File: src/rtl/count_disp_pkg.sv
// count_disp_pkg: seven-segment codes (active-high, g..a in [6:0]) and digit-select type
// shared by the count display top and its encoder.
package count_disp_pkg;

    localparam logic [6:0] SEG_0     = 7'h3F;
    localparam logic [6:0] SEG_1     = 7'h06;
    localparam logic [6:0] SEG_2     = 7'h5B;
    localparam logic [6:0] SEG_3     = 7'h4F;
    localparam logic [6:0] SEG_4     = 7'h66;
    localparam logic [6:0] SEG_5     = 7'h6D;
    localparam logic [6:0] SEG_6     = 7'h7D;
    localparam logic [6:0] SEG_7     = 7'h07;
    localparam logic [6:0] SEG_8     = 7'h7F;
    localparam logic [6:0] SEG_9     = 7'h6F;
    localparam logic [6:0] SEG_BLANK = 7'h00;

    typedef enum logic {
        DIG_ONES = 1'b0,
        DIG_TENS = 1'b1
    } dig_sel_e;

    function automatic logic [6:0] seg_code(input logic [3:0] d);
        case (d)
            4'd0:    return SEG_0;
            4'd1:    return SEG_1;
            4'd2:    return SEG_2;
            4'd3:    return SEG_3;
            4'd4:    return SEG_4;
            4'd5:    return SEG_5;
            4'd6:    return SEG_6;
            4'd7:    return SEG_7;
            4'd8:    return SEG_8;
            4'd9:    return SEG_9;
            default: return SEG_BLANK;
        endcase
    endfunction

endpackage

File: src/rtl/seg7_encode.sv
// seg7_encode: combinational BCD digit to seven-segment code with selectable polarity.
module seg7_encode
    import count_disp_pkg::*;
#(
    parameter bit ACTIVE_LOW = 1'b1
) (
    input  logic [3:0] digit_i,
    output logic [6:0] seg_o
);

    assign seg_o = ACTIVE_LOW ? ~seg_code(digit_i) : seg_code(digit_i);

endmodule

File: src/rtl/count_seg_display.sv
// count_seg_display: captures a 0-15 count, splits it to tens/ones, drives a muxed two-digit
// seven-segment display and pulses wrap on 15->0. COUNT_DISP_BLANK_EN blanks a leading-zero tens digit.
module count_seg_display
    import count_disp_pkg::*;
#(
    parameter int REFRESH_DIV    = 4,
    parameter bit SEG_ACTIVE_LOW = 1'b1
) (
    input  logic       clk,
    input  logic       rst,
    input  logic [3:0] q_in,
    output logic [6:0] seg,
    output logic [1:0] an,
    output logic       wrap
);

    localparam int            DW       = $clog2(REFRESH_DIV + 1);
    localparam logic [DW-1:0] DIV_LAST = DW'(REFRESH_DIV - 1);
    localparam logic [6:0]    SEG_OFF  = SEG_ACTIVE_LOW ? ~SEG_BLANK : SEG_BLANK;
    localparam logic [1:0]    AN_OFF   = SEG_ACTIVE_LOW ? 2'b11 : 2'b00;

    logic [3:0]    cnt_q, ones_q, ones_d, digit;
    logic          tens_q, prev_valid_q, wrap_q, wrap_d, blank;
    logic [DW-1:0] div_q, div_d;
    dig_sel_e      sel_q, sel_d;
    logic [6:0]    seg_q, seg_d, seg_enc;
    logic [1:0]    an_q, an_d, an_on;

    seg7_encode #(.ACTIVE_LOW(SEG_ACTIVE_LOW)) u_enc (
        .digit_i(digit),
        .seg_o  (seg_enc)
    );

    always_comb begin
        ones_d = cnt_q >= 4'd10 ? cnt_q - 4'd10 : cnt_q;
        wrap_d = prev_valid_q && cnt_q == 4'd15 && q_in == 4'd0;
        div_d  = div_q == DIV_LAST ? '0 : div_q + 1'b1;
        sel_d  = div_q != DIV_LAST ? sel_q : (sel_q == DIG_ONES ? DIG_TENS : DIG_ONES);
        digit  = sel_q == DIG_TENS ? {3'b000, tens_q} : ones_q;
        an_on  = sel_q == DIG_TENS ? 2'b10 : 2'b01;
`ifdef COUNT_DISP_BLANK_EN
        blank  = sel_q == DIG_TENS && !tens_q;
`else
        blank  = 1'b0;
`endif
        seg_d  = blank ? SEG_OFF : seg_enc;
        an_d   = blank ? AN_OFF : (SEG_ACTIVE_LOW ? ~an_on : an_on);
    end

    always_ff @(posedge clk) begin
        if (rst) begin
            cnt_q        <= '0;
            prev_valid_q <= 1'b0;
            wrap_q       <= 1'b0;
            tens_q       <= 1'b0;
            ones_q       <= '0;
            div_q        <= '0;
            sel_q        <= DIG_ONES;
            seg_q        <= SEG_OFF;
            an_q         <= AN_OFF;
        end else begin
            cnt_q        <= q_in;
            prev_valid_q <= 1'b1;
            wrap_q       <= wrap_d;
            tens_q       <= cnt_q >= 4'd10;
            ones_q       <= ones_d;
            div_q        <= div_d;
            sel_q        <= sel_d;
            seg_q        <= seg_d;
            an_q         <= an_d;
        end
    end

    assign seg  = seg_q;
    assign an   = an_q;
    assign wrap = wrap_q;

endmodule

File: config.mk
export PLATFORM = asap7
export DESIGN_NAME = count_seg_display
export DESIGN_NICKNAME = d
export VERILOG_FILES = /design/src/rtl/count_disp_pkg.sv /design/src/rtl/seg7_encode.sv /design/src/rtl/count_seg_display.sv
export SDC_FILE = /design/constraint.sdc
export NUM_CORES = 1
export LEC_CHECK = 0
export BUFFER_PORTS_ARGS = -buffer_cell BUFx2_ASAP7_75t_R
export CAP_MARGIN = 0
export CELL_PAD_IN_SITES_DETAIL_PLACEMENT = 2
export CELL_PAD_IN_SITES_GLOBAL_PLACEMENT = 2
export CORE_AREA = 1 1 6.9 7.1
export CORNER = BC
export CTS_BUF_LIST = BUFx4_ASAP7_75t_R BUFx8_ASAP7_75t_R
export DETAILED_ROUTE_END_ITERATION = 10
export DIE_AREA = 0 0 7.9 8.1
export GPL_ROUTABILITY_DRIVEN = 0
export GPL_TIMING_DRIVEN = 0
export HOLD_SLACK_MARGIN = 10.0
export MAX_ROUTING_LAYER = M5
export PLACE_DENSITY_LB_ADDON = 0.1
export SLEW_MARGIN = 20
export SYNTH_ARGS = -nofsm -noshare
export SYNTH_HDL_FRONTEND = slang
export SYNTH_SLANG_ARGS = --single-unit
File: constraint.sdc
# times in ps, capacitances in fF
create_clock -name clk -period 440 [get_ports clk]
set_input_delay 22 -clock clk [delete_from_list [all_inputs] [get_ports clk]]
set_output_delay 22 -clock clk [all_outputs]
set_load 10 [all_outputs]
==> impl_results.md, run 1 <==
- Clock skew: 1.740 ps
- Total CTS buffers: 3
- Post-route setup slack: 290.8 ps
- Clk buf depth: 2
- Drt first pass iters: 2
- Share of cells above drive strength 1: 0.4219
- IO buf count: 14
- Fin util: 0.4886
- CP Max Fanout: 4
- Register area share after synthesis: 0.5217
- Cells after synthesis: 100
- H-tree levels: 1
- Core area: 34.64 µm²
- Avg Inst Size Synth: 0.1341 µm²
- Vias: approximately 890
- Netlist cell types: 25
- IO Pins: 16
- Starting DRT DRC Count: 7
- Worst setup EP type: flip-flop
- Worst slew margin: 0.8726
- Dpl ws: between 200 and 300 ps
- Max rail drop VDD: 5236 µV
- Global-route wire length before repair: 397 µm
- Global route overflow: 0
- Area grow syn2layout: 26.19%
- Die area: around 64 µm²
- Largest net degree at the start of global routing: 14
- PwrDens: about 10000 mW/mm²
- Synthesis-stage register bit count: 24
- Initial Util: 0.3872
- Die X: 7.900 µm
- Vias in the first global route: 941
- NumNets Final: 135
- Pins over their slew limit: 0
- Post-synth ARST share: 0
- Leakage: 9.992 nW
- WL/cell: 1.355 µm
- Post-route ant nets: 0
- Setup crit start kind: flip-flop
- Clock Sinks: 24
- Worst path bufs/invs: 1
- Top cell type's share of synthesized area: 0.5217
- Worst slew pin tran: 40.78 ps
- Mapped Nets: 106
- Post-Syn Area: approximately 13 µm²
- Fmax: 6.703 GHz
- Setup CP Type: flip-flop to flip-flop
- Diodes inserted: 0
- Ys flop type: DFFHQNx1
- Type of the worst min-delay path: input pin to flip-flop
- Status: finished, final reports clean
- CP peak stage delay: 45 ps
- Final hold violations: 0
- CTS Root Cell: BUFx4
- Cell mode on critical path: OR5x1
- Gr usage total: 0.06557
- Slowest cell on the critical path: DFFHQNx1
- Synth top area cells: DFFHQNx1 52%, INVx1 6.8%, AND2x2 5.2%
- Critical Path RT: 473 ps
- TritonCTS clock tree: done
- Via/cell ratio: 5.145
- Min cycle time layout: approximately 150 ps
- DRC: 0
- RSZ-0062 raised after global routing: no
- CP Cell Sequence: OR2x2 -> OR5x1 -> OR5x1 -> INVx2
- CP top delay family: simple AND/OR/NAND/NOR gates
- Detailed placement HPWL: ~170 µm
- Rows: 22
- Synth area leader: DFFHQNx1
- Max-Cap Viols: 0
- Die Y: a little over 8 µm
- Setup-failing EPs final: 0
- Total wire length: 233 µm
- Clk pin slew, worst setup/hold paths: between 15 and 20 ps
- Final worst path period share: 0.3391
- Clk Latency, worst-skew pair: 40 ps
- Post_cts resized: 0
- Arrival time at the worst endpoint: 182 ps
- Synth warnings: 1
- Setup TNS: 0 ps
## repair_timing
item	4_1_cts	5_1_grt
hold buffers	10	0
setup buffers	0	0
hold endpoints to repair	12	0
## worst reg2reg max path, stage by stage (launching register included)
cell	delay (ps)
DFFHQNx1	45
OR2x2	22
OR5x1	33
OR5x1	36
INVx2	6
## power by group
group          leakage, nW  internal (mW)  switching [mW]
clock network        0.381         0.0267          0.0248
registers             3.71         0.0866         0.00282
logic                 5.91         0.0140          0.0186
total                 9.99          0.127          0.0463
## cells in the mapped netlist, types with 3 or more instances
library cell / n
AND2x2: 8
AND3x1: 3
AO21x1: 8
AOI21x1: 3
BUFx2: 4
DFFHQNx1: 24
INVx1: 21
NAND2x1: 4
OA21x2: 3
## worst paths after layout
path | slack (ps) | start | to | cells past startpoint
worst max-delay path | 291 | cnt_q[3] | wrap | 4
worst max register to register | 291 | cnt_q[3] | wrap | 4
worst min-delay path | 13 | q_in[2] | wrap | 4
worst min register to register | 36 | cnt_q[0] | ones_q[0] | 1
## registers in the layout, indices dropped and copies added (netlist names)
register / count
seg: 7
cnt_q: 4
ones_q: 4
div_q: 3
an: 2
prev_valid_q: 1
sel_q: 1
tens_q: 1
wrap: 1
## metrics by stage
step,std cells,power [mW],hold WS (ps),instance area [µm²]
floorplan,100,0.1175,24.15,13.41
global placement,158,0.1227,31.52,15.72
detailed placement,158,0.1232,31.22,15.72
CTS,172,0.1746,11.74,16.93
global route,172,0.1780,11.12,16.93
finish,172,0.1735,12.59,16.93
## kinds of logic (layout without fill, tap and decap cells)
group | count (synthesis) | count (layout) | synth area share
XOR/XNOR | 3 | 3 | 0.03587
adder cells (fa/ha/maj) | 1 | 1 | 0.009783
flip-flops | 24 | 24 | 0.5217
AO/OA/AOI/OAI | 20 | 20 | 0.1554
AND/OR/NAND/NOR | 25 | 25 | 0.1717
buffers and inverters | 27 | 55 | 0.1054
## per-layer routing
layer,routed length [µm],global-route usage,vias up
M1,-,-,370
M2,80,0.08738,476
M3,124,0.1090,29
M4,18,0.02423,10
M5,9,0.02439,0
M6,0,-,0
M7,0,-,-
## placed cells by master (no fill, tap or decap), types with 3 or more instances in the layout
cell type / n
INVx1: 21
AOI21x1: 3
DFFHQNx1: 24
AND3x1: 3
AND2x2: 8
AO21x1: 8
BUFx4: 3
NAND2x1: 4
BUFx2: 28
OA21x2: 3
## area by class of cell
class,count,area (µm²)
inverter,22,0.9769
clock buffer,4,0.4811
multi-input combinational,49,5.001
fill,258,17.71
timing repair buffer,24,1.750
sequential,24,6.998
buffer,5,0.4374
tap,44,1.283
(Power assumes the default switching activity.)
==> run 2, diff against run 1 <==
--- a/config.mk
+++ b/config.mk
@@ -9,11 +9,11 @@
 export CAP_MARGIN = 0
 export CELL_PAD_IN_SITES_DETAIL_PLACEMENT = 2
 export CELL_PAD_IN_SITES_GLOBAL_PLACEMENT = 2
-export CORE_AREA = 1 1 6.9 7.1
+export CORE_AREA = 1 1 7.4 7.6
 export CORNER = BC
 export CTS_BUF_LIST = BUFx4_ASAP7_75t_R BUFx8_ASAP7_75t_R
 export DETAILED_ROUTE_END_ITERATION = 10
-export DIE_AREA = 0 0 7.9 8.1
+export DIE_AREA = 0 0 8.4 8.6
 export GPL_ROUTABILITY_DRIVEN = 0
 export GPL_TIMING_DRIVEN = 0
 export HOLD_SLACK_MARGIN = 10.0
==> constraint.sdc (replaced) <==
# times in ps, capacitances in fF
create_clock -name clk -period 130 [get_ports clk]
set_input_delay 6.5 -clock clk [delete_from_list [all_inputs] [get_ports clk]]
set_output_delay 6.5 -clock clk [all_outputs]
set_load 10 [all_outputs]
==> run 2 against run 1 <==
The flow now finishes with violations (setup timing). Clock skew rose by 1.3 ps. Largest power group unchanged. Via count is 0.79% lower. Critical path type unchanged. Non-clock buffer count rose by 10. Design area is 5.9% higher. Critical path depth did not move. Final cell count up 8.1%. Highest routed layer unchanged.
==> impl_results.md, run 2 (synthesized netlist as in run 1, its figures left out) <==
- Pins over their slew limit: 0 (unchanged)
- Type of the worst min-delay path: input pin to flip-flop (unchanged)
- Detailed placement HPWL: 175.8 µm (was 172.9 µm)
- Global route hottest layer: M3 (unchanged)
- Gr usage total: 0.06311 (was 0.06557)
- Global-route wire length before repair: 442 µm (was 397 µm)
- Max rail drop VDD: 5238 µV (was 5236 µV)
- Arrival time at the worst endpoint: 170 ps (was 182 ps)
- Largest net degree at the start of global routing: 14 (unchanged)
- Final Power: 0.5981 mW (was 0.1735 mW)
- Worst slew margin: 0.8778 (was 0.8726)
- RSZ-0062 raised after global routing: yes (was no)
- Max reg flops: 7 (unchanged)
- DRC: 0 (unchanged)
- CP Cell Sequence: OR2x2 -> OR5x1 -> OR5x1 -> INVx2 (unchanged)
- Failing checks: setup timing
- Commonest non-fill, non-tap cells in the layout: 34 x BUFx2, 24 x DFFHQNx1, 18 x INVx1 (was 28 x BUFx2, 24 x DFFHQNx1, 21 x INVx1)
- CTS Root Cell: BUFx4 (unchanged)
- H-tree levels: 1 (unchanged)
- CP startpoint: cnt_q[3] (unchanged)
- Core area: 41.29 µm² (was 34.64 µm²)
- M4 Resource Use GR: 0.01716 (was 0.02423)
- Die X: 8.400 µm (was 7.900 µm)
- Clk Latency, worst-skew pair: 41 ps (was 40 ps)
- Reg-to-Reg End: wrap (unchanged)
- NumNets Final: 145 (was 135)
- Cell mode on critical path: OR5x1 (unchanged)
- Hold worst-path end: cnt_q[0] (was wrap)
- Inst Count DP: 162 (was 158)
- Die area: 72.24 µm² (was 63.99 µm²)
- Fin util: 0.4343 (was 0.4886)
- Setup TNS: -5.309 ps (was 0 ps)
- Die Y: 8.600 µm (was 8.100 µm)
- Post-route setup slack: -5.309 ps (was 290.8 ps)
- Starting DRT DRC Count: 2 (was 7)
- Commonest non-fill, non-tap cell in the layout: BUFx2 (unchanged)
- Total CTS buffers: 3 (unchanged)
- Clock skew: 3.001 ps (was 1.740 ps)
- Setup CP Type: flip-flop to flip-flop (unchanged)
- Final worst path period share: 1.041 (was 0.3391)
- WHS Path Cells: 5 (was 4)
- Clk pin slew, worst setup/hold paths: 21 ps (was 19 ps)
- Hold Path Origin: q_in[0] (was q_in[2])
- Setup crit start kind: flip-flop (unchanged)
- RR Startpoint: cnt_q[3] (unchanged)
- IO Pins: 16 (unchanged)
- Final hold violations: 0 (unchanged)
- Via/cell ratio: 4.720 (was 5.145)
- IO buf count: 14 (unchanged)
- CP peak stage delay: 41 ps (was 45 ps)
- Clock Sinks: 24 (unchanged)
- Worst setup EP type: flip-flop (unchanged)
- Post-route ant nets: 0 (unchanged)
- Total wire length: 251 µm (was 233 µm)
- Min cycle time layout: 135.3 ps (was 149.2 ps)
- Vias in the first global route: 1024 (was 941)
- Max-Cap Viols: 0 (unchanged)
- R2r worst-path depth: 4 (unchanged)
- Critical Path RT: 165 ps (was 473 ps)
- Finished Layout Cells: 186 (was 172)
- Drt first pass iters: 3 (was 2)
- WL/cell: 1.349 µm (was 1.355 µm)
- Setup-failing EPs final: 1 (was 0)
- Status: finished, violations left (was finished, final reports clean)
- Initial Util: 0.3249 (was 0.3872)
- Slowest cell on the critical path: DFFHQNx1 (unchanged)
- Share of cells above drive strength 1: 0.4855 (was 0.4219)
- Diodes inserted: 0 (unchanged)
- TritonCTS clock tree: done (unchanged)
- R2R Setup Slk: -5 ps (was 291 ps)
- Clk buf depth: 2 (unchanged)
- Routing usage on M2: 0.08995 (was 0.08738)
- PwrDens: 33350 mW/mm² (was 10250 mW/mm²)
- CP Max Fanout: 2 (was 4)
- Vias: 878 (was 885)
- Leakage: 10.86 nW (was 9.992 nW)
- Fillcell total: 264 (was 258)
- Fmax: 7.391 GHz (was 6.703 GHz)
- Worst slew pin tran: 39.10 ps (was 40.78 ps)
- Global route overflow: 0 (unchanged)
- Rows: 24 (was 22)
- GRT M3 Usage: 0.1067 (was 0.1090)
- Area grow syn2layout: 33.69% (was 26.19%)
[run 2: cell types whose count changed in the layout (fill, tap and decap cells not counted), sizes merged]
cell / change
BUF: +10
[run 2: how the worst max path moves through the flow]
| stage | endpoint | slack (ps) |
|---|---|---|
| 4_1_cts | wrap | -1 |
| 3_3_place_gp | wrap | -17 |
| 3_5_place_dp | wrap | -17 |
| 2_1_floorplan | wrap | -13 |
| 5_1_grt | wrap | -6 |
| 6_report | wrap | -5 |
[run 2: area by class of cell]
| type | instances | area (µm²) | share of cell area |
|---|---|---|---|
| multi-input cells | 49 | 5.001 | 0.2789 |
| inverters | 22 | 1.021 | 0.05691 |
| repair buffers | 34 | 2.522 | 0.1407 |
| plain buffers | 5 | 0.5103 | 0.02846 |
| clock buffers | 4 | 0.4811 | 0.02683 |
| flip-flops and latches | 24 | 6.998 | 0.3902 |
| well taps | 48 | 1.400 | 0.07805 |
[run 2: what timing repair did]
item | in CTS | in global routing
endpoints found under the setup margin | 4 | 4
resized for setup | 2 | 2
setup buffers | 2 | 1
pin swaps | 3 | 1
hold buffers | 17 | 0
hold endpoints to repair | 19 | 0
[run 2: metrics by stage]
step                hold WS [ps]  cell area [µm²]  setup WS (ps)
finish                     11.65            17.93         -5.309
global route               11.42            17.93         -5.928
CTS                        10.31            17.77         -1.205
detailed placement         15.73            15.85         -17.40
global placement           15.65            15.85         -16.66
floorplan                  8.653            13.43         -12.59
[run 2: per-layer routing]
layer	routed length, µm	vias to the layer above
M5	9	0
M1	-	390
M2	93	448
M6	0	0
M3	136	27
M7	0	-
M4	11	13
[run 2: critical path: cells and delay by family (launching register included)]
family	cells	cell delay [ps]
flops	1	41
buf+inv	1	6
simple gates	3	81
[run 2: report_power, final]
group          switching (mW)  total (mW)  internal [mW]
clock network          0.0863       0.177         0.0903
logic                  0.0653       0.119         0.0540
registers             0.00961       0.302          0.293
total                   0.161       0.598          0.437
==> run 3, diff against run 2 <==
--- a/config.mk
+++ b/config.mk
@@ -17,7 +17,6 @@
 export GPL_ROUTABILITY_DRIVEN = 0
 export GPL_TIMING_DRIVEN = 0
 export HOLD_SLACK_MARGIN = 10.0
-export MAX_ROUTING_LAYER = M5
 export PLACE_DENSITY_LB_ADDON = 0.1
 export SLEW_MARGIN = 20
 export SYNTH_ARGS = -nofsm -noshare
==> run 3 against run 2 <==
The flow still finishes with violations (setup timing). Register-to-register slack barely moved. Die area is the same. Sequential power hardly changed. Design area did not move. Non-clock buffer count stayed put. Final cell count unchanged. Sequential share of layout area did not move. Critical path type unchanged. Highest routed layer unchanged.
==> impl_results.md, run 3 (synthesized netlist as in run 1, its figures left out) <==
- Leakage: 10.86 nW (unchanged)
- Commonest non-fill, non-tap cells in the layout: 34 x BUFx2, 24 x DFFHQNx1, 18 x INVx1 (unchanged)
- Arrival time at the worst endpoint: 169 ps (was 170 ps)
- Worst slew margin: 0.8777 (was 0.8778)
- Worst setup EP type: flip-flop (unchanged)
- PwrDens: 33390 mW/mm² (was 33350 mW/mm²)
- WL/cell: 1.349 µm (unchanged)
- Cell mode on critical path: OR5x1 (unchanged)
- Rows: 24 (unchanged)
- CTS Root Cell: BUFx4 (unchanged)
- Vias: 874 (was 878)
- Share of cells above drive strength 1: 0.4855 (unchanged)
- CP startpoint: cnt_q[3] (unchanged)
- Failing checks: setup timing (unchanged)
- R2R Setup Slk: -4 ps (was -5 ps)
- Gr usage total: 0.04856 (was 0.06311)
- Vias in the first global route: 1022 (was 1024)
- Drt first pass iters: 2 (was 3)
- Max reg flops: 7 (unchanged)
- Setup crit start kind: flip-flop (unchanged)
- Clock skew: 2.559 ps (was 3.001 ps)
- Total wire length: 251 µm (unchanged)
- DRC: 0 (unchanged)
- IO Pins: 16 (unchanged)
- Final instance area: 17.93 µm² (unchanged)
- Detailed placement HPWL: 175.8 µm (unchanged)
- Initial Util: 0.3249 (unchanged)
- CP Max Fanout: 2 (unchanged)
- Global route overflow: 0 (unchanged)
- Max rail drop VDD: 5239 µV (was 5238 µV)
- Clk pin slew, worst setup/hold paths: 20 ps (was 21 ps)
- Die Y: 8.600 µm (unchanged)
- Slowest cell on the critical path: DFFHQNx1 (unchanged)
- Worst slew pin tran: 39.15 ps (was 39.10 ps)
- Max-Cap Viols: 0 (unchanged)
- IO buf count: 14 (unchanged)
- Diodes inserted: 0 (unchanged)
- TritonCTS clock tree: done (unchanged)
- H-tree levels: 1 (unchanged)
- Starting DRT DRC Count: 1 (was 2)
- Setup CP Type: flip-flop to flip-flop (unchanged)
- Type of the worst min-delay path: input pin to flip-flop (unchanged)
- Area grow syn2layout: 33.69% (unchanged)
- R2r worst-path depth: 4 (unchanged)
- Die area: 72.24 µm² (unchanged)
- Post-Place Cell Area: 15.85 µm² (unchanged)
- Fmax: 7.442 GHz (was 7.391 GHz)
- Clk buf depth: 2 (unchanged)
- Total CTS buffers: 3 (unchanged)
- Fin util: 0.4343 (unchanged)
- Die X: 8.400 µm (unchanged)
- Final worst path period share: 1.034 (was 1.041)
- Final hold violations: 0 (unchanged)
- Post-route setup slack: -4.364 ps (was -5.309 ps)
- Final Power: 0.5988 mW (was 0.5981 mW)
- Global-route wire length before repair: 441 µm (was 442 µm)
- Via/cell ratio: 4.699 (was 4.720)
- RR Startpoint: cnt_q[3] (unchanged)
- Min cycle time layout: 134.4 ps (was 135.3 ps)
- Clk Latency, worst-skew pair: 40 ps (was 41 ps)
- Core area: 41.29 µm² (unchanged)
- Critical Path RT: 165 ps (about the same)
- Post-route ant nets: 0 (unchanged)
- Crit path to: wrap (unchanged)
- Largest net degree at the start of global routing: 14 (unchanged)
- NumNets Final: 145 (unchanged)
- Setup-failing EPs final: 1 (unchanged)
- Commonest non-fill, non-tap cell in the layout: BUFx2 (unchanged)
- Clock Sinks: 24 (unchanged)
- RSZ-0062 raised after global routing: yes (unchanged)
- Pins over their slew limit: 0 (unchanged)
- Reg-to-Reg End: wrap (unchanged)
- CP peak stage delay: 41 ps (about the same)
- Status: finished, violations left (unchanged)
- CP Cell Sequence: OR2x2 -> OR5x1 -> OR5x1 -> INVx2 (unchanged)
run 3: cell counts in the layout (fill, tap and decap cells not counted):
Identical to the previous run, type by type.
run 3: worst min path at each step:
stage | startpoint | end | slack (ps) | cells after the start
6_report | q_in[3] | wrap | 12 | 5
5_1_grt | q_in[3] | wrap | 11 | 5
4_1_cts | q_in[3] | wrap | 10 | 5
3_5_place_dp | rst | ones_q[0] | 16 | 2
3_3_place_gp | rst | ones_q[0] | 16 | 2
2_1_floorplan | q_in[0] | cnt_q[0] | 9 | 1
run 3: routing by layer:
layer  vias up  GRT usage  wire length (µm)
M7           -          0                 0
M6           0          0                 0
M5           0    0.02044                 9
M4          13    0.01834                12
M3          19     0.1063               136
M2         452    0.08889                93
M1         390          -                 -
run 3: layout make-up:
cell class                      instances  area [µm²]
Buffer                                  5      0.5103
Clock buffer                            4      0.4811
Fill cell                             264       23.36
Inverter                               22       1.021
Multi-Input combinational cell         49       5.001
Sequential cell                        24       6.998
Tap cell                               48       1.400
Timing Repair Buffer                   34       2.522
run 3: timing repair:
| item | in CTS | in global routing |
|---|---|---|
| setup buffers | 2 | 1 |
| gates resized for setup | 2 | 2 |
| hold buffers | 17 | 0 |
| pin swaps | 3 | 1 |
| hold endpoints to repair | 19 | 0 |
| cloned | 0 | 0 |
| endpoints found under the setup margin | 4 | 4 |
run 3: through the flow:
stage          std cells  hold slack (ps)  TNS (ps)  setup WS [ps]
6_report             186            11.92    -4.364         -4.364
5_1_grt              186            11.43    -5.928         -5.928
4_1_cts              185            10.32    -1.184         -1.184
3_5_place_dp         162            15.71    -33.08         -17.38
3_3_place_gp         162            15.63    -27.36         -16.64
2_1_floorplan        100            8.653    -12.59         -12.59
run 3: where the power goes:
group	total [mW]	leakage [nW]	switching (mW)	internal, mW
Combinational	0.119	6.78	0.0652	0.0540
Clock	0.177	0.381	0.0868	0.0903
Sequential	0.302	3.71	0.00963	0.293
Total	0.599	10.9	0.162	0.437
run 3: critical path, delay by kind of cell, from the launching register on:
family,cells,cell delay [ps]
buffers and inverters,1,6
DFF,1,41
and+or+nand+nor,3,81
